$ cat src/rtl/lru_multiset.sv
// lru_multiset: per-set way-valid bits plus a pairwise age matrix for
// NUM_SETS independent sets. Chooses the replacement way on STORE and
// returns it one cycle later as a registered one-hot and binary index.
// Optional way locking is compiled in with `define LRU_WAY_LOCK_EN.
module lru_multiset #(
    parameter int NUM_WAYS = 4,
    parameter int NUM_SETS = 8,
    localparam int WAY_W = $clog2(NUM_WAYS),
    localparam int SET_W = (NUM_SETS > 1) ? $clog2(NUM_SETS) : 1
) (
    input  logic                clk,
    input  logic                reset_n,
    input  logic                ls_valid_i,
    input  logic [1:0]          ls_op_i,
    input  logic [SET_W-1:0]    ls_set_i,
    input  logic [WAY_W-1:0]    ls_way_i,
    output logic                lru_valid_o,
    output logic [NUM_WAYS-1:0] lru_way_o,
    output logic [WAY_W-1:0]    lru_way_idx_o,
    output logic                lru_evict_o
);

    localparam logic [1:0] OP_NOP   = 2'b00;
    localparam logic [1:0] OP_LOAD  = 2'b01;
    localparam logic [1:0] OP_STORE = 2'b10;
    localparam logic [1:0] OP_INV   = 2'b11;

    // Only entries [i][j] with i > j are meaningful; 1 = way i more recent than way j.
    typedef logic [NUM_WAYS-1:0][NUM_WAYS-1:0] age_t;

    logic [NUM_WAYS-1:0] valid_q [NUM_SETS];
    age_t                age_q   [NUM_SETS];

    logic [SET_W-1:0]    set_idx;
    logic [NUM_WAYS-1:0] cur_valid, cur_lock, cand, oldest, pick;
    age_t                cur_age;
    logic                have_inv, sel_found;
    logic [WAY_W-1:0]    sel_idx;

    logic                wr_en;
    logic [NUM_WAYS-1:0] valid_row_d;
    age_t                age_row_d;
    logic                touch_en;
    logic [WAY_W-1:0]    touch_way;

    logic                lru_valid_q, lru_valid_d;
    logic [NUM_WAYS-1:0] lru_way_q, lru_way_d;
    logic [WAY_W-1:0]    lru_idx_q, lru_idx_d;
    logic                lru_evict_q, lru_evict_d;

    // Out-of-range set indices simply wrap onto the implemented sets.
    assign set_idx = ls_set_i & SET_W'(NUM_SETS - 1);

`ifdef LRU_WAY_LOCK_EN
    logic [NUM_WAYS-1:0] lock_q [NUM_SETS];
    logic [NUM_WAYS-1:0] lock_row_d;
    assign cur_lock = lock_q[set_idx];
`else
    assign cur_lock = '0;
`endif

    // Victim choice: lowest invalid unlocked way, else the oldest unlocked way.
    always_comb begin
        cur_valid = valid_q[set_idx];
        cur_age   = age_q[set_idx];
        cand      = ~cur_valid & ~cur_lock;
        have_inv  = |cand;
        oldest    = '0;
        for (int w = 0; w < NUM_WAYS; w++) begin
            oldest[w] = ~cur_lock[w];
            for (int j = 0; j < NUM_WAYS; j++) begin
                if (j != w && !cur_lock[j]) begin
                    if (w > j) begin
                        if (cur_age[w][j]) oldest[w] = 1'b0;
                    end else if (!cur_age[j][w]) begin
                        oldest[w] = 1'b0;
                    end
                end
            end
        end
        pick      = have_inv ? cand : oldest;
        sel_found = |pick;
        sel_idx   = '0;
        for (int w = NUM_WAYS - 1; w >= 0; w--) begin
            if (pick[w]) sel_idx = WAY_W'(w);
        end
    end

    // Request decode: next row contents for the addressed set and next outputs.
    always_comb begin
        wr_en       = 1'b0;
        valid_row_d = cur_valid;
        age_row_d   = cur_age;
        touch_en    = 1'b0;
        touch_way   = ls_way_i;
        lru_valid_d = 1'b0;
        lru_way_d   = lru_way_q;
        lru_idx_d   = lru_idx_q;
        lru_evict_d = lru_evict_q;
`ifdef LRU_WAY_LOCK_EN
        lock_row_d  = cur_lock;
`endif
        if (ls_valid_i) begin
            case (ls_op_i)
                OP_LOAD: begin
                    wr_en    = 1'b1;
                    touch_en = 1'b1;
                end
                OP_STORE: begin
                    lru_valid_d = 1'b1;
                    if (sel_found) begin
                        wr_en                = 1'b1;
                        touch_en             = 1'b1;
                        touch_way            = sel_idx;
                        valid_row_d[sel_idx] = 1'b1;
                        lru_way_d            = NUM_WAYS'(1) << sel_idx;
                        lru_idx_d            = sel_idx;
                        lru_evict_d          = ~have_inv;
                    end else begin
                        lru_way_d   = '0;
                        lru_idx_d   = '0;
                        lru_evict_d = 1'b0;
                    end
                end
                OP_INV: begin
                    wr_en                 = 1'b1;
                    valid_row_d[ls_way_i] = 1'b0;
`ifdef LRU_WAY_LOCK_EN
                    lock_row_d[ls_way_i]  = 1'b0;
`endif
                end
                default: begin
`ifdef LRU_WAY_LOCK_EN
                    wr_en                = 1'b1;
                    lock_row_d[ls_way_i] = 1'b1;
`endif
                end
            endcase
        end
        // Touch as MRU: row of the way set, its column cleared.
        if (touch_en) begin
            for (int i = 1; i < NUM_WAYS; i++) begin
                for (int j = 0; j < i; j++) begin
                    if (WAY_W'(i) == touch_way)      age_row_d[i][j] = 1'b1;
                    else if (WAY_W'(j) == touch_way) age_row_d[i][j] = 1'b0;
                end
            end
        end
    end

    for (genvar gi = 0; gi < NUM_SETS; gi++) begin : g_set
        // Per-set state register, written only when its set is addressed.
        always_ff @(posedge clk or negedge reset_n) begin
            if (!reset_n) begin
                valid_q[gi] <= '0;
                age_q[gi]   <= '0;
`ifdef LRU_WAY_LOCK_EN
                lock_q[gi]  <= '0;
`endif
            end else if (wr_en && (set_idx == SET_W'(gi))) begin
                valid_q[gi] <= valid_row_d;
                age_q[gi]   <= age_row_d;
`ifdef LRU_WAY_LOCK_EN
                lock_q[gi]  <= lock_row_d;
`endif
            end
        end
    end

    // Registered STORE response.
    always_ff @(posedge clk or negedge reset_n) begin
        if (!reset_n) begin
            lru_valid_q <= 1'b0;
            lru_way_q   <= '0;
            lru_idx_q   <= '0;
            lru_evict_q <= 1'b0;
        end else begin
            lru_valid_q <= lru_valid_d;
            lru_way_q   <= lru_way_d;
            lru_idx_q   <= lru_idx_d;
            lru_evict_q <= lru_evict_d;
        end
    end

    assign lru_valid_o   = lru_valid_q;
    assign lru_way_o     = lru_way_q;
    assign lru_way_idx_o = lru_idx_q;
    assign lru_evict_o   = lru_evict_q;

endmodule
$ cat config.mk
export PLATFORM = asap7
export DESIGN_NAME = lru_multiset
export DESIGN_NICKNAME = d
export VERILOG_FILES = /design/src/rtl/lru_multiset.sv
export SDC_FILE = /design/constraint.sdc
export NUM_CORES = 1
export LEC_CHECK = 0
export ABC_AREA = 1
export ABC_CLOCK_PERIOD_IN_PS = 500
export BUFFER_PORTS_ARGS = -buffer_cell BUFx2_ASAP7_75t_R
export CAP_MARGIN = 25
export CORE_MARGIN = 1.5
export CORE_UTILIZATION = 50
export CORNER = TC
export CTS_BUF_LIST = BUFx8_ASAP7_75t_R
export DETAILED_ROUTE_END_ITERATION = 8
export GPL_TIMING_DRIVEN = 0
export PLACE_DENSITY = 0.68
export SYNTH_ARGS = -nofsm -noshare
export SYNTH_HDL_FRONTEND = slang
export SYNTH_SLANG_ARGS = --single-unit
$ cat constraint.sdc
# times in ps, capacitances in fF
create_clock -name clk -period 500 [get_ports clk]
set_input_delay 25 -clock clk [delete_from_list [all_inputs] [get_ports clk]]
set_output_delay 25 -clock clk [all_outputs]
set_load 3 [all_outputs]
$ cat asap7_excerpts/config.mk
# Excerpt of asap7/config.mk
# A value set with ?= is a default, which the design's own settings replace.
export DONT_USE_CELLS          = *x1p*_ASAP7* *xp*_ASAP7*
export DONT_USE_CELLS          += SDF* ICG*
export IO_PLACER_H             ?= M4
export IO_PLACER_V             ?= M5
export PLACE_DENSITY ?= 0.60
export MIN_ROUTING_LAYER       ?= M2
export MIN_CLK_ROUTING_LAYER   ?= M4
export MAX_ROUTING_LAYER       ?= M7
$ cat asap7_excerpts/tech.lef
# Excerpt of asap7/lef/asap7_tech_1x_201209.lef
LAYER M2
  TYPE ROUTING ;
  DIRECTION HORIZONTAL ;
  WIDTH 0.018 ;
  PITCH 0.045 0.036 ;
END M2
LAYER M3
  TYPE ROUTING ;
  DIRECTION VERTICAL ;
  PITCH 0.036 ;
  WIDTH 0.018 ;
END M3
LAYER M4
  TYPE ROUTING ;
  DIRECTION HORIZONTAL ;
  PITCH 0.048 ;
  WIDTH 0.024 ;
END M4
LAYER M5
  TYPE ROUTING ;
  DIRECTION VERTICAL ;
  PITCH 0.048 ;
  WIDTH 0.024 ;
END M5
LAYER M6
  TYPE ROUTING ;
  DIRECTION HORIZONTAL ;
  PITCH 0.064 ;
  WIDTH 0.032 ;
END M6
LAYER M7
  TYPE ROUTING ;
  DIRECTION VERTICAL ;
  PITCH 0.064 ;
  WIDTH 0.032 ;
  TYPE ROUTING ;
  DIRECTION VERTICAL ;
END M7
# Excerpt of asap7/lef/asap7sc7p5t_28_R_1x_220121a.lef
SITE asap7sc7p5t
  CLASS CORE ;
  SIZE 0.054 BY 0.270 ;
END asap7sc7p5t
$ cat asap7_excerpts/setRC.tcl
# Excerpt of asap7/setRC.tcl
# Resistance in kohm and capacitance in fF, per um of wire. Final timing uses extracted values instead.
set_layer_rc -layer M2 -resistance 4.62311E-02 -capacitance 1.84542E-01
set_layer_rc -layer M3 -resistance 3.63251E-02 -capacitance 1.53955E-01
set_layer_rc -layer M4 -resistance 2.03083E-02 -capacitance 1.89434E-01
set_layer_rc -layer M5 -resistance 1.93005E-02 -capacitance 1.71593E-01
set_layer_rc -layer M6 -resistance 1.18619E-02 -capacitance 1.76146E-01
set_layer_rc -layer M7 -resistance 1.25311E-02 -capacitance 1.47030E-01
set_wire_rc -signal -resistance 3.23151E-02 -capacitance 1.73323E-01
set_wire_rc -clock -resistance 5.13971E-02 -capacitance 1.44549E-01
$ cat asap7_excerpts/cells.lib
/* Excerpt of the cell library that the flow read, with its values unchanged. It holds, for a
   selection of cell families, the type with the most total area after synthesis of run 1. It also
   covers part of the worst setup path after layout of run 1. Delay tables are given for some arcs
   of that path, cut to the rows and columns near its slews and loads. Where several tables fit an
   arc's edges, the slowest sets its delay; tables that set no delay on this path are left out.
   Further tables are examples, with their first few index points only. Units and nominal
   conditions, the same in each file, are given once. Other cells, attributes and tables are
   omitted. */
/* asap7/lib/NLDM/asap7sc7p5t_AO_RVT_TT_nldm_211120.lib.gz */
library (asap7sc7p5t_AO_RVT_TT_nldm_211120) {
  delay_model : table_lookup;
  capacitive_load_unit (1,ff);
  leakage_power_unit : "1pW";
  time_unit : "1ps";
  voltage_unit : "1V";
  nom_temperature : 25;
  nom_voltage : 0.7;
  operating_conditions (PVT_0P7V_25C) {
    process : 1;
    temperature : 25;
    voltage : 0.7;
  }
  lu_table_template (delay_template_7x7_x1) {
    variable_1 : input_net_transition;
    variable_2 : total_output_net_capacitance;
  }
  cell (AOI21x1_ASAP7_75t_R) {
    area : 0.11664;
    leakage_power () {
      value : 126.959;
    }
    pin (Y) {
      direction : output;
      function : "(!A1 * !B) + (!A2 * !B)";
      max_capacitance : 23.04;
      timing () {
        related_pin : "A1";
        timing_sense : negative_unate;
        timing_type : combinational;
        cell_rise (delay_template_7x7_x1) {
          index_1 ("10, 20, 40");
          index_2 ("0.72, 1.44");
          values ( \
            "11.0027, 13.9756", \
            "13.1862, 16.4899", \
            "16.2676, 20.1967" \
          );
        }
      }
    }
    pin (A1) {
      direction : input;
      capacitance : 1.11252;
      rise_capacitance : 1.09883;
      fall_capacitance : 1.11252;
    }
    pin (A2) {
      direction : input;
      capacitance : 0.963289;
      rise_capacitance : 0.963289;
      fall_capacitance : 0.962465;
    }
    pin (B) {
      direction : input;
      capacitance : 1.13437;
      rise_capacitance : 1.13437;
      fall_capacitance : 1.1324;
    }
  }
}
/* asap7/lib/NLDM/asap7sc7p5t_INVBUF_RVT_TT_nldm_220122.lib.gz */
library (asap7sc7p5t_INVBUF_RVT_TT_nldm_211120) {
  lu_table_template (delay_template_7x7_x1) {
    variable_1 : input_net_transition;
    variable_2 : total_output_net_capacitance;
  }
  cell (INVx1_ASAP7_75t_R) {
    area : 0.04374;
    pin (Y) {
      direction : output;
      function : "!A";
      max_capacitance : 46.08;
      timing () {
        related_pin : "A";
        timing_sense : negative_unate;
        timing_type : combinational;
        cell_rise (delay_template_7x7_x1) {
          index_1 ("20, 40, 80");
          index_2 ("0.72, 1.44, 2.88");
          values ( \
            "11.5932, 15.2686, 21.1646", \
            "15.6899, 20.6986, 28.2361", \
            "21.0838, 28.1233, 38.7407" \
          );
        }
      }
    }
    pin (A) {
      direction : input;
      capacitance : 0.619928;
      rise_capacitance : 0.619928;
      fall_capacitance : 0.619647;
    }
  }
}
/* asap7/lib/NLDM/asap7sc7p5t_OA_RVT_TT_nldm_211120.lib.gz */
library (asap7sc7p5t_OA_RVT_TT_nldm_211120) {
  lu_table_template (delay_template_7x7_x1) {
    variable_1 : input_net_transition;
    variable_2 : total_output_net_capacitance;
  }
  cell (OAI21x1_ASAP7_75t_R) {
    area : 0.11664;
    leakage_power () {
      value : 140.085;
    }
    pin (Y) {
      direction : output;
      function : "(!A1 * !A2) + (!B)";
      max_capacitance : 46.08;
      timing () {
        related_pin : "B";
        timing_sense : negative_unate;
        timing_type : combinational;
        when : "(!A1 * A2)";
        cell_rise (delay_template_7x7_x1) {
          index_1 ("10, 20, 40, 80");
          index_2 ("0.72, 1.44");
          values ( \
            "7.60253, 9.22537", \
            "10.0604, 12.2765", \
            "13.3827, 16.5399", \
            "17.9001, 22.2885" \
          );
        }
      }
    }
    pin (A1) {
      direction : input;
      capacitance : 1.1124;
      rise_capacitance : 1.1124;
      fall_capacitance : 1.09705;
    }
    pin (A2) {
      direction : input;
      capacitance : 0.952497;
      rise_capacitance : 0.952497;
      fall_capacitance : 0.952422;
    }
    pin (B) {
      direction : input;
      capacitance : 1.25069;
      rise_capacitance : 1.24855;
      fall_capacitance : 1.25069;
    }
  }
}
/* asap7/lib/NLDM/asap7sc7p5t_SEQ_RVT_TT_nldm_220123.lib */
library (asap7sc7p5t_SEQ_RVT_TT_nldm_220123) {
  lu_table_template (delay_template_7x7) {
    variable_1 : input_net_transition;
    variable_2 : total_output_net_capacitance;
  }
  power_lut_template (passive_power_template_7x1) {
    variable_1 : input_transition_time;
  }
  cell (DFFASRHQNx1_ASAP7_75t_R) {
    area : 0.37908;
    leakage_power () {
      value : 288.555;
    }
    pin (QN) {
      direction : output;
      function : "IQN";
      max_capacitance : 46.08;
      timing () {
        related_pin : "CLK";
        timing_sense : non_unate;
        timing_type : rising_edge;
        cell_fall (delay_template_7x7) {
          index_1 ("5, 10, 20");
          index_2 ("2.88, 5.76");
          values ( \
            "67.2161, 80.6453", \
            "68.9454, 82.3745", \
            "72.3062, 85.7377" \
          );
        }
      }
    }
    pin (CLK) {
      direction : input;
      capacitance : 0.462899;
      rise_capacitance : 0.462899;
      fall_capacitance : 0.461096;
      internal_power () {
        when : "(!D * !RESETN * !SETN * !QN)";
        rise_power (passive_power_template_7x1) {
          index_1 ("5, 10, 20");
          values ( \
            "0.267014, 0.264108, 0.259228" \
          );
        }
      }
    }
    pin (D) {
      direction : input;
      capacitance : 0.561679;
      rise_capacitance : 0.561679;
      fall_capacitance : 0.558755;
    }
    pin (RESETN) {
      direction : input;
      capacitance : 0.73979;
      rise_capacitance : 0.73979;
      fall_capacitance : 0.737324;
    }
    pin (SETN) {
      direction : input;
      capacitance : 1.07945;
      rise_capacitance : 1.07724;
      fall_capacitance : 1.07945;
    }
    ff (IQN,IQNN) {
      clear : "!SETN";
      clocked_on : "CLK";
      next_state : "!D";
      preset : "!RESETN";
    }
  }
}
/* asap7/lib/NLDM/asap7sc7p5t_SIMPLE_RVT_TT_nldm_211120.lib.gz */
library (asap7sc7p5t_SIMPLE_RVT_TT_nldm_211120) {
  lu_table_template (delay_template_7x7_x1) {
    variable_1 : input_net_transition;
    variable_2 : total_output_net_capacitance;
  }
  power_lut_template (power_template_7x7_x1) {
    variable_1 : input_transition_time;
    variable_2 : total_output_net_capacitance;
  }
  cell (NAND2x1_ASAP7_75t_R) {
    area : 0.08748;
    pin (Y) {
      direction : output;
      function : "(!A) + (!B)";
      max_capacitance : 46.08;
      timing () {
        related_pin : "A";
        timing_sense : negative_unate;
        timing_type : combinational;
        cell_rise (delay_template_7x7_x1) {
          index_1 ("10, 20, 40, 80, 160");
          index_2 ("0.72, 1.44, 2.88, 5.76");
          values ( \
            "12.0925, 15.154, 20.9162, 32.3863", \
            "15.7507, 18.7545, 24.5881, 36.0576", \
            "21.3315, 25.3203, 32.1452, 43.7216", \
            "29.1912, 34.8475, 43.9521, 58.3469", \
            "40.4332, 48.1528, 60.5689, 80.4883" \
          );
        }
      }
    }
    pin (A) {
      direction : input;
      capacitance : 0.990183;
      rise_capacitance : 0.990183;
      fall_capacitance : 0.953971;
    }
    pin (B) {
      direction : input;
      capacitance : 0.990331;
      rise_capacitance : 0.988843;
      fall_capacitance : 0.990331;
    }
  }
  cell (NOR2x1_ASAP7_75t_R) {
    area : 0.08748;
    leakage_power () {
      value : 82.0628;
    }
    pin (Y) {
      direction : output;
      function : "(!A * !B)";
      max_capacitance : 46.08;
      internal_power () {
        related_pin : "B";
        rise_power (power_template_7x7_x1) {
          index_1 ("5, 10");
          index_2 ("0.72, 1.44, 2.88");
          values ( \
            "0.228081, 0.232551, 0.235763", \
            "0.22085, 0.227728, 0.229636" \
          );
        }
      }
    }
    pin (A) {
      direction : input;
      capacitance : 1.00136;
      rise_capacitance : 0.963743;
      fall_capacitance : 1.00136;
    }
    pin (B) {
      direction : input;
      capacitance : 1.01718;
      rise_capacitance : 1.01718;
      fall_capacitance : 1.01471;
    }
  }
  cell (NOR2x2_ASAP7_75t_R) {
    area : 0.1458;
    pin (Y) {
      direction : output;
      function : "(!A * !B)";
      max_capacitance : 92.16;
      timing () {
        related_pin : "B";
        timing_sense : negative_unate;
        timing_type : combinational;
        cell_rise (delay_template_7x7_x1) {
          index_1 ("10, 20, 40, 80");
          index_2 ("2.88, 5.76, 11.52");
          values ( \
            "12.8734, 18.6496, 29.9308", \
            "16.01, 21.7877, 33.1574", \
            "20.4957, 27.949, 39.6375", \
            "26.5314, 36.6688, 52.0416" \
          );
        }
      }
    }
    pin (A) {
      direction : input;
      capacitance : 1.93079;
      rise_capacitance : 1.86264;
      fall_capacitance : 1.93079;
    }
    pin (B) {
      direction : input;
      capacitance : 2.05083;
      rise_capacitance : 2.05083;
      fall_capacitance : 2.04352;
    }
  }
}
# After elaboration in Yosys (flattened, before gate mapping)
# Cells that the tools add are included.
[word_totals]
regBits = 168
input_bits = 10
elab_cells = 143
[op_classes]
n_lt_le_gt_ge = 5
eq_ne = 13
shift = 1
mux = 58
bitwise_logic = 6
reduce_logical = 16
[ops]
columns = ["cell", "count"]
rows = [
  ["16-bit binary-select mux with 3-bit select", 1],
  ["1-bit 2-to-1 mux", 33],
  ["16-bit 2-to-1 mux", 2],
  ["4-bit 2-to-1 mux", 6],
  ["2-bit 2-to-1 mux", 9],
  ["4-bit binary-select mux with 3-bit select", 1],
  ["3-bit equality test, second input constant", 4],
  ["1-bit logical AND", 10],
  ["4-bit inverter", 2],
  ["4-bit case mux with 2 select lines", 1],
  ["4-bit OR reduction", 2],
  ["3-bit by 2-bit equality test with 1-bit output, second input constant", 2],
  ["2-bit by 3-bit less-than comparator with 1-bit output, second input constant", 2],
  ["4-bit bitwise AND", 1],
  ["1-bit demux with 2-bit select", 2],
  ["2-bit equality test, first input constant", 2],
  ["2-bit equality test, second input constant", 2],
  ["2-bit by 1-bit >= comparator with 1-bit output, second input constant", 2],
  ["4-bit >= comparator, second input constant", 1],
  ["3-bit inverter with 4-bit output", 1],
  ["4-bit bitwise OR", 1],
  ["1-bit case mux with 2 select lines", 2],
  ["1-bit by 2-bit left shift with 4-bit output, first input constant", 1],
  ["3-bit by 1-bit equality test with 1-bit output, second input constant", 1],
  ["8 further kinds", 8],
]

# Depth between registers and ports, before layout
# Gate-level depths: netlist of run 1.
[logic_depth]
ltp_word = 20
mapped_depth = 19
depth_no_buf = 17

# Worst setup path after synthesis of run 1
# No wires, ideal clock.
[synth_timing]
path_type = "input to register"
from = "input port ls_set_i[0]"
to = "register age_q[100] (netlist bit)"
arrival_ps = 385.7
slack_ps = 85.8
stages = 18
n_path_buf = 3
path_cell_list = "BUFx6f INVx4 BUFx12f BUFx12f NOR2x1 OAI21x1 AOI21x1 NOR2x2 NOR2x2 NAND2x2 OAI21x1 NOR2x1 AOI21x1 AOI21x1 NOR2x2 NAND2x2 OAI21x1 AOI21x1"
[synth_between]
elab_chain_cells = 19
elab_cells_between_ends = 42
classes_between = "eq/ne (2); mux (34); bitwise (2); reduce/logical (4)"
[synth_rtl]
columns = ["element", "line_no", "text"]
rows = [
  ["start, declared", "15", "input logic [SET_W-1:0] ls_set_i,"],
  ["3-bit inverter with 4-bit output (implied by the code)", "64, 65", ""],
  ["16-bit binary-select mux with 3-bit select", "65", "cur_age = age_q[set_idx];"],
  ["16-bit 2-to-1 mux (implied by the code) (2 in a row)", "65", ""],
  ["1-bit 2-to-1 mux (3 in a row)", "74", "if (cur_age[w][j]) oldest[w] = 1'b0;"],
  ["4-bit 2-to-1 mux", "81", "pick = have_inv ? cand : oldest;"],
  ["2-bit 2-to-1 mux (4 in a row)", "85", "if (pick[w]) sel_idx = WAY_W'(w);"],
  ["2-bit 2-to-1 mux", "111", "if (sel_found) begin"],
  ["2-bit 2-to-1 mux", "104", "case (ls_op_i)"],
  ["2-bit 2-to-1 mux", "103", "if (ls_valid_i) begin"],
  ["2-bit logical NOT", "145", "else if (WAY_W'(j) == touch_way) age_row_d[i][j] = 1'b0;"],
  ["1-bit 2-to-1 mux", "145", ""],
  ["1-bit 2-to-1 mux", "144", "if (WAY_W'(i) == touch_way) age_row_d[i][j] = 1'b1;"],
  ["1-bit 2-to-1 mux", "141", "if (touch_en) begin"],
  ["end signal, assigned by index", "162", "age_q[gi] <= age_row_d;"],
  ["end, declared", "32", "age_t age_q [NUM_SETS];"],
]
# Parallel ways exist; a longest one is shown, timed or not. The select of a mux whose other input is x is not followed.
# A chain may end at the register's enable or synchronous reset.

# Worst setup path in the final report of run 1
[layout_timing]
from = "register valid_q[17] (netlist bit)"
to = "register age_q[94] (netlist bit)"
[layout_between]
elab_chain_cells = 17
elab_cells_between_ends = 25
classes_between = "eq/ne (2); mux (19); bitwise (1); reduce/logical (3)"
[layout_rtl]
columns = ["element", "line_no", "text"]
rows = [
  ["start, declared", "31", "logic [NUM_WAYS-1:0] valid_q [NUM_SETS];"],
  ["start signal, assigned by index", "161", "valid_q[gi] <= valid_row_d;"],
  ["4-bit binary-select mux with 3-bit select *", "64", "cur_valid = valid_q[set_idx];"],
  ["4-bit 2-to-1 mux (implied by the code) * (2 in a row)", "64", ""],
  ["4-bit inverter *", "66", "cand = ~cur_valid & ~cur_lock;"],
  ["4-bit OR reduction", "67", "have_inv = |cand;"],
  ["4-bit 2-to-1 mux *", "81", ""],
  ["2-bit 2-to-1 mux (4 in a row)", "85", ""],
  ["2-bit 2-to-1 mux", "111", ""],
  ["2-bit 2-to-1 mux", "104", ""],
  ["2-bit 2-to-1 mux", "103", ""],
  ["2-bit equality test", "145", ""],
  ["1-bit 2-to-1 mux", "145", ""],
  ["1-bit 2-to-1 mux", "144", ""],
  ["3-bit 2-to-1 mux", "141", ""],
]
# Mark *: on every way between the ends. The rest lies on a longest branch, timed or not. The select of a mux whose other input is x is not followed.

# Cells and area after synthesis of run 1, for the excerpt's cell types
[synth_cells_by_type]
columns = ["cell_type", "count", "area_um2"]
rows = [
  ["DFFASRHQNx1", 88, 33.359],
  ["NOR2x1", 142, 12.422],
  ["AOI21x1", 99, 11.547],
  ["OAI21x1", 81, 9.448],
  ["NAND2x1", 58, 5.074],
  ["INVx1", 107, 4.680],
  ["NOR2x2", 7, 1.021],
  ["other types (19)", 121, 12.918],
  ["all cells", 703, 90.469],
]

# Worst setup path after layout of run 1, arc by arc
# Loads are pin plus wire capacitance. Wire resistance can move a delay away from a plain table lookup.
[layout_launch]
path_type = "register to register"
launch_clock_arrival_ps = 56.3
[layout_path_arcs]
columns = ["cell_type", "pins", "edge_in_out", "input_wire_delay_ps", "input_slew_ps", "fanout", "load_cap_fF", "arc_delay_ps", "t_out_ps"]
rows = [
  ["DFFASRHQNx1", "CLK to QN", "rise to fall", 0.0, 19.7, 3, 3.27, 73.8, 130.1],
  ["INVx1", "A to Y", "fall to rise", 0.4, 41.5, 1, 1.20, 19.2, 149.7],
  ["NAND2x1", "B to Y", "rise to fall", 0.2, 21.7, 1, 1.23, 12.5, 162.4],
  ["AOI21x1", "A1 to Y", "fall to rise", 0.1, 14.3, 1, 1.21, 14.0, 176.5],
  ["OAI21x1", "A2 to Y", "rise to fall", 0.1, 20.7, 1, 1.05, 12.3, 188.9],
  ["NAND2x1", "A to Y", "fall to rise", 0.1, 20.6, 2, 3.00, 25.1, 214.1],
  ["NAND2x1", "A to Y", "rise to fall", 0.4, 34.6, 1, 1.11, 14.1, 228.6],
  ["NOR2x1", "B to Y", "fall to rise", 0.1, 16.6, 4, 4.57, 26.9, 255.6],
  ["AOI21x1", "A1 to Y", "rise to fall", 0.3, 45.4, 5, 5.11, 33.4, 289.4],
  ["NAND2x1", "A to Y", "fall to rise", 0.1, 43.7, 1, 1.03, 23.8, 313.3],
  ["OAI21x1", "A2 to Y", "rise to fall", 0.1, 23.6, 2, 3.58, 20.5, 333.9],
  ["NAND2x2", "B to Y", "fall to rise", 0.4, 31.3, 7, 5.78, 26.2, 360.5],
  ["INVx1", "A to Y", "rise to fall", 1.5, 35.0, 2, 4.22, 27.6, 389.6],
  ["NOR2x2", "B to Y", "fall to rise", 0.3, 36.3, 7, 8.29, 30.4, 420.3],
  ["BUFx3", "A to Y", "rise to rise", 3.5, 48.2, 10, 13.04, 41.1, 464.8],
  ["OAI21x1", "B to Y", "rise to fall", 5.0, 48.7, 1, 1.32, 20.1, 489.9],
  ["OAI21x1", "B to Y", "fall to rise", 0.1, 25.6, 1, 0.74, 11.1, 501.1],
]
[layout_capture]
arrival_ps = 501.1
required_time_ps = 536.2
slack_ps = 35.1

==> results of run 1 <==
==> worst max-delay path: stages (launching register included) <==
cell	delay, ps
DFFASRHQNx1	74
INVx1	19
NAND2x1	13
AOI21x1	14
OAI21x1	12
NAND2x1	25
NAND2x1	14
NOR2x1	27
AOI21x1	33
NAND2x1	24
OAI21x1	20
NAND2x2	26
INVx1	28
NOR2x2	30
BUFx3	41
OAI21x1	20
OAI21x1	11
==> what timing repair did <==
item                                   in CTS  in global routing
setup buffers                               0                  0
endpoints found under the hold margin      26                  0
hold buffers                                3                  0
==> power groups by stage <==
stage,sequential (µW),combinational (µW),clock [µW]
CTS,319,314,150
detailed placement,324,313,0
floorplan,318,275,0
global route,323,331,155
global placement,323,307,0
finish,319,314,148
==> layer usage <==
layer	track usage	routed length (µm)
M7	0	0
M5	0.01911	26
M4	0.01656	181
M3	0.1966	1024
M2	0.2210	768
M6	0	0
==> area by class of cell <==
cell class / count / area [µm²] / share of cell area
Clock inverter: 6 / 0.4228 / 0.004178
Multi-Input combinational cell: 466 / 47.53 / 0.4697
Tie cell: 88 / 3.849 / 0.03803
Tap cell: 98 / 2.858 / 0.02824
Clock buffer: 10 / 1.750 / 0.01729
Buffer: 39 / 4.680 / 0.04625
Sequential cell: 88 / 33.36 / 0.3296
Timing Repair Buffer: 19 / 1.895 / 0.01873
Inverter: 109 / 4.855 / 0.04798
==> state kept, by name, summed over array words and instances, names as in the netlist <==
signal	cells
age_q	48
lru_evict_o	1
lru_valid_o	1
lru_way_idx_o	2
lru_way_o	4
valid_q	32
==> kinds of logic (layout without fill, tap and decap cells) <==
family                 count (synthesis)  after routing  share of synthesized area
and+or+nand+nor                      246            246                     0.2527
AOI/OAI and AO/OA                    220            220                     0.2727
buffers and inverters                148            183                     0.1054
DFF                                   88             88                     0.3687
other                                  1             88                  0.0004835
==> cells in the final DEF, fill, tap and decap left out, types with 3 or more instances in the layout <==
master and n:
NAND2x2 7, BUFx12f 5, AND3x1 9, BUFx8 10, AOI21x1 99, NAND2x1 58, INVx1 108, AND2x2 13
TIEHIx1 88, NAND3x1 5, BUFx3 6, INVx4 3, DFFASRHQNx1 88, OAI21x1 81, BUFx6f 10, NOR2x1 142
NOR2x2 7, AO21x1 35, BUFx2 33
==> per-stage QoR <==
stage	power (µW)	std cells	utilization	setup slack (ps)	hold WS [ps]
6_report	781.7	923	0.5712	35.10	8.904
2_1_floorplan	592.4	790	-	85.83	3.837
3_3_place_gp	630.5	902	0.5540	38.12	57.23
4_1_cts	783.8	923	0.5712	40.97	8.258
3_5_place_dp	636.6	904	0.5577	33.64	37.59
5_1_grt	809.7	923	0.5712	19.09	7.729
==> path summary, 6_finish.rpt <==
kind                                               from                           end  slack, ps
hold reg to reg            lru_way_idx_o[1]$_DFFE_PN0P_  lru_way_idx_o[1]$_DFFE_PN0P_         57
setup / recovery                valid_q[17]$_DFFE_PN0P_         age_q[94]$_DFFE_PN0P_         35
min in group clk                             ls_valid_i         lru_valid_o$_DFF_PN0_         14
setup reg to reg                valid_q[17]$_DFFE_PN0P_         age_q[94]$_DFFE_PN0P_         35
hold / removal                                  reset_n         age_q[76]$_DFFE_PN0P_          9
max in group asynchronous                       reset_n        valid_q[6]$_DFFE_PN0P_        425
==> flow_metrics.py, run 1 <==
metrics = {
    "final_layout": {
        "nets": 830,
        "fraction_of_final_layout_cells_sized_beyond_drive_strength_1": 0.1273,
        "finalInstanceArea_um2": 101.2,
        "areaGrowthSynthToFinish_pct": 11.86,
        "fillerInstances": 949,
        "diodes": 0,
    },
    "pwr": {
        "clock_share_of_power": 0.189,
        "switching_part_of_the_total_power": 0.4040,
        "power.ir.vdd_worst_v": 0.002156,
        "switch_pwr_uw": 315.8,
        "cellLeakagePower_uw": 0.06372,
        "p_per_area_mw_per_mm2": 7724,
        "share_seq_of_total_power": 0.409,
        "internal_power_uw": 465.8,
        "power.share.combinational": 0.402,
    },
    "timing": {
        "fin_tns_setup_ps": 0,
        "slew_headroom": 0.6509,
        "max_slew.worst_pin.slew_ps": 111.7,
        "finalCriticalPeriod_ps": 464.9,
        "report.final.slew_viol_count": 0,
        "fin_crit_sh": 0.9298,
        "final_hold_viol_count": 0,
        "unrepaired_setup_endpoints_after_global_routing": "no",
        "achievable-frequency_mhz": 2151,
        "finalSetupViolCount": 0,
        "skew_ps": 4.856,
    },
    "logic_synthesis": {
        "portion_of_the_post_synthesis_area_used_by_sequential_elements": 0.3687,
        "ys_top_cells_by_area": "DFFASRHQNx1, NOR2x1, AOI21x1",
        "post_synth_most_frequent_cells": "NOR2x1, INVx1, AOI21x1",
        "ys_ff_latch": 88,
        "share_of_the_synthesized_area_in_the_top_cell_type": 0.3687,
        "synth_flop_cell": "DFFASRHQNx1",
        "synth_async_reset_ratio": 1.000,
        "ys_warns": 1,
        "avgSynthCellArea_um2": 0.1287,
        "netlist_area_um2": 90.47,
        "synth.most_common_cell": "NOR2x1",
        "ys_types": 26,
        "syn_inst": 703,
        "synth_top_cell_by_area": "DFFASRHQNx1",
    },
    "floorplanning": {
        "core-area_um2": 177.2,
        "initial_core_util": 0.5106,
        "die_width_um": 16.45,
        "dieHeight_um": 16.45,
        "die_area_um2": 270.6,
        "rows": 49,
        "floorplan.io_pins": 18,
    },
    "worst_setup_path": {
        "data_required_critical_path_ps": 536,
        "r2r.worst_path.cells": 16,
        "worst-endpoint-arrival_ps": 501,
        "end_kind": "flop",
        "critical_path_peak_fanout": 10,
        "cp-start-kind": "flop",
        "criticalPathCategory": "reg2reg",
    },
    "clock_network": {
        "clock_tree.buffer_depth": 2,
        "tritoncts": "done",
        "clock_sink_total": 88,
        "post_cts_resized": 0,
        "clock_tree.root_cell": "BUFx8",
        "clk_transition_reported_paths_ps": 20,
        "worstSkewPairLatency_ps": 56,
        "htreeDepth": 3,
        "cts-buffers-inserted": 9,
    },
    "placement": {
        "buffer_ports.inserted": 14,
        "gp_routability_congestion": 0.5648,
        "hpwl_um": 1512,
        "post_dp_cell_area_um2": 98.81,
    },
    "grt": {
        "grt-ovfl-total": 0,
        "gr-usage-all-layers": 0.09354,
        "grt_pass1_vias": 5741,
        "grt_first_pass_wirelength_um": 3111,
        "grt_max_degree": 34,
    },
    "detailed_routing": {
        "drtAntennaViolNets": 0,
        "drc": 0,
        "drt-vias-per-instance": 6.724,
        "wl_per_cell_um": 2.168,
        "first_iter_violations": 56,
        "via_count": 6206,
        "drt-total-wl_um": 2001,
        "drt-pass1-iter-count": 3,
    },
    "run_status": {
        "outcome": "finished clean",
    },
    "job": {
        "number_of_max_cap_violations": 0,
    },
    "worst_hold_path": {
        "classification_of_the_worst_slack_hold_path": "in2async",
    },
}
(Power assumes the default switching activity.)
==> inputs of run 2 (changes only) <==
RECOVER_POWER = 50   (was default)
==> flow_metrics.py, run 2 (synthesized netlist as in run 1, its figures left out) <==
metrics = {
    "timing": {
        "final_hold_viol_count": 0,
        "achievable-frequency_mhz": 2151,
        "unrepaired_setup_endpoints_after_global_routing": "no",
        "fin_crit_sh": 0.9297,
        "fin_tns_setup_ps": 0,
        "max_slew.worst_pin.slew_ps": 162.3,
        "report.final.slew_viol_count": 0,
        "skew_ps": 4.649,
        "slew_headroom": 0.4929,
        "finalCriticalPeriod_ps": 464.8,
        "finalSetupViolCount": 0,
    },
    "clock_network": {
        "tritoncts": "done",
        "worstSkewPairLatency_ps": 56,
        "htreeDepth": 3,
        "postCtsSetupRepairBufs": 0,
        "clock_sink_total": 88,
        "cts-buffers-inserted": 9,
        "clock_tree.buffer_depth": 2,
        "clock_tree.root_cell": "BUFx8",
        "clk_transition_reported_paths_ps": 20,
    },
    "worst_setup_path": {
        "cp-start-kind": "flop",
        "criticalPathCategory": "reg2reg",
        "cp_common_cell": "OAI21x1",
        "worst-endpoint-arrival_ps": 501,
        "critical_path_peak_fanout": 10,
        "critical_path.cell_chain": "NOR2x1 > INVx1 > AOI21x1 > OAI21x1 > NAND2x1 > NAND2x1 > NOR2x1 > AOI21x1 > NAND2x1 > OAI21x1 > NAND2x2 > INVx1 > NOR2x2 > BUFx3 > OAI21x1 > OAI21x1",
        "cp_slowest_cell": "DFFASRHQNx1",
        "data_required_critical_path_ps": 536,
        "ff2ff_setup_slack_ps": 35,
        "end_kind": "flop",
        "longest_individual_stage_delay_on_the_worst_path_ps": 70,
    },
    "placement": {
        "gp_routability_congestion": 0.5648,
        "hpwl_um": 1512,
        "buffer_ports.inserted": 14,
    },
    "detailed_routing": {
        "wl_per_cell_um": 2.173,
        "first_iter_violations": 89,
        "drt-vias-per-instance": 6.780,
        "drtAntennaViolNets": 0,
        "drt-total-wl_um": 2006,
        "drt-pass1-iter-count": 4,
        "drc": 0,
        "via_count": 6258,
    },
    "floorplanning": {
        "die_width_um": 16.45,
        "core-area_um2": 177.2,
        "die_area_um2": 270.6,
        "floorplan.io_pins": 18,
        "rows": 49,
        "initial_core_util": 0.5106,
        "dieHeight_um": 16.45,
    },
    "pwr": {
        "clock_share_of_power": 0.190,
        "cellLeakagePower_uw": 0.06280,
        "switching_part_of_the_total_power": 0.4046,
        "p_per_area_mw_per_mm2": 7751,
        "power.ir.vdd_worst_v": 0.002162,
        "power.share.combinational": 0.401,
        "internal_power_uw": 464.6,
        "share_seq_of_total_power": 0.409,
        "switch_pwr_uw": 315.7,
    },
    "final_layout": {
        "utilization": 0.5683,
        "fraction_of_final_layout_cells_sized_beyond_drive_strength_1": 0.1273,
        "largest_register_ff_count": 48,
        "diodes": 0,
        "layout_commonest_cell": "NOR2x1",
        "nets": 830,
        "fillerInstances": 952,
        "areaGrowthSynthToFinish_pct": 11.30,
        "mostFrequentLayoutCells": "NOR2x1, INVx1, AOI21x1",
        "max_flop_register": "age_q",
    },
    "job": {
        "number_of_max_cap_violations": 0,
    },
    "grt": {
        "gr-usage-all-layers": 0.09354,
        "grt_max_degree": 34,
        "grt_first_pass_wirelength_um": 3111,
        "grt_pass1_vias": 5741,
        "grt-ovfl-total": 0,
    },
    "worst_hold_path": {
        "classification_of_the_worst_slack_hold_path": "in2reg",
    },
    "run_status": {
        "outcome": "finished clean",
    },
}
-- run 2: changes by cell type in the layout (fill, tap and decap cells not counted) --
cell and delta:
BUFx2 +3, BUFx16f -2, BUFx3 -1
-- run 2: through the flow --
step	hold WS [ps]	worst slack [ps]	std cells	power (µW)	instance area [µm²]
6_report	14.85	35.17	923	780.4	100.7
5_1_grt	13.05	19.09	923	808.3	100.7
4_1_cts	8.258	40.97	923	783.8	101.2
3_5_place_dp	37.59	33.64	904	636.6	98.81
3_3_place_gp	57.23	38.12	902	630.5	98.15
2_1_floorplan	3.837	85.83	790	592.4	94.27
-- run 2: power groups by stage --
| stage | logic, µW | registers, µW | clock network, µW |
|---|---|---|---|
| 3_3_place_gp | 307 | 323 | 0 |
| 5_1_grt | 330 | 323 | 155 |
| 4_1_cts | 314 | 319 | 150 |
| 6_report | 313 | 319 | 148 |
| 2_1_floorplan | 275 | 318 | 0 |
| 3_5_place_dp | 313 | 324 | 0 |
-- run 2: cell type report --
| class | count | area (µm²) | share of cell area |
|---|---|---|---|
| inverter | 109 | 4.855 | 0.04822 |
| buffer | 39 | 4.680 | 0.04648 |
| sequential | 88 | 33.36 | 0.3313 |
| clock inverter | 6 | 0.4228 | 0.004199 |
| timing repair buffer | 19 | 1.385 | 0.01376 |
| multi-input combinational | 466 | 47.53 | 0.4721 |
| clock buffer | 10 | 1.750 | 0.01738 |
| tie | 88 | 3.849 | 0.03823 |
| tap | 98 | 2.858 | 0.02838 |
-- run 2: critical path, delay by kind of cell, from the launching register on --
kind / cells / cell delay (ps)
AO/OA/AOI/OAI: 6 / 112
AND/OR/NAND/NOR: 7 / 168
flip-flops: 1 / 70
buffers and inverters: 3 / 82
-- run 2: timing repair --
item                      4_1_cts  5_1_grt
hold buffers                    3        0
resized for setup               0        0
hold endpoints to repair       26        0
-- run 2: path summary, 6_finish.rpt --
kind                            cells after the start                      endpoint                         start
min in group asynchronous                           4        age_q[104]$_DFFE_PN0P_                       reset_n
worst min-delay path                                3         lru_valid_o$_DFF_PN0_                    ls_valid_i
worst min register to register                      1  lru_way_idx_o[1]$_DFFE_PN0P_  lru_way_idx_o[1]$_DFFE_PN0P_
worst max register to register                     16         age_q[94]$_DFFE_PN0P_       valid_q[21]$_DFFE_PN0P_
max in group asynchronous                           5        valid_q[5]$_DFFE_PN0P_                       reset_n
worst max-delay path                               16         age_q[94]$_DFFE_PN0P_       valid_q[21]$_DFFE_PN0P_
-- run 2: layer usage --
| metal | track usage | vias up | wire [µm] |
|---|---|---|---|
| M1 | - | 2353 | - |
| M6 | 0 | 0 | 0 |
| M7 | 0 | - | 0 |
| M2 | 0.2210 | 3536 | 764 |
| M4 | 0.01656 | 23 | 183 |
| M5 | 0.01911 | 0 | 29 |
| M3 | 0.1966 | 346 | 1028 |
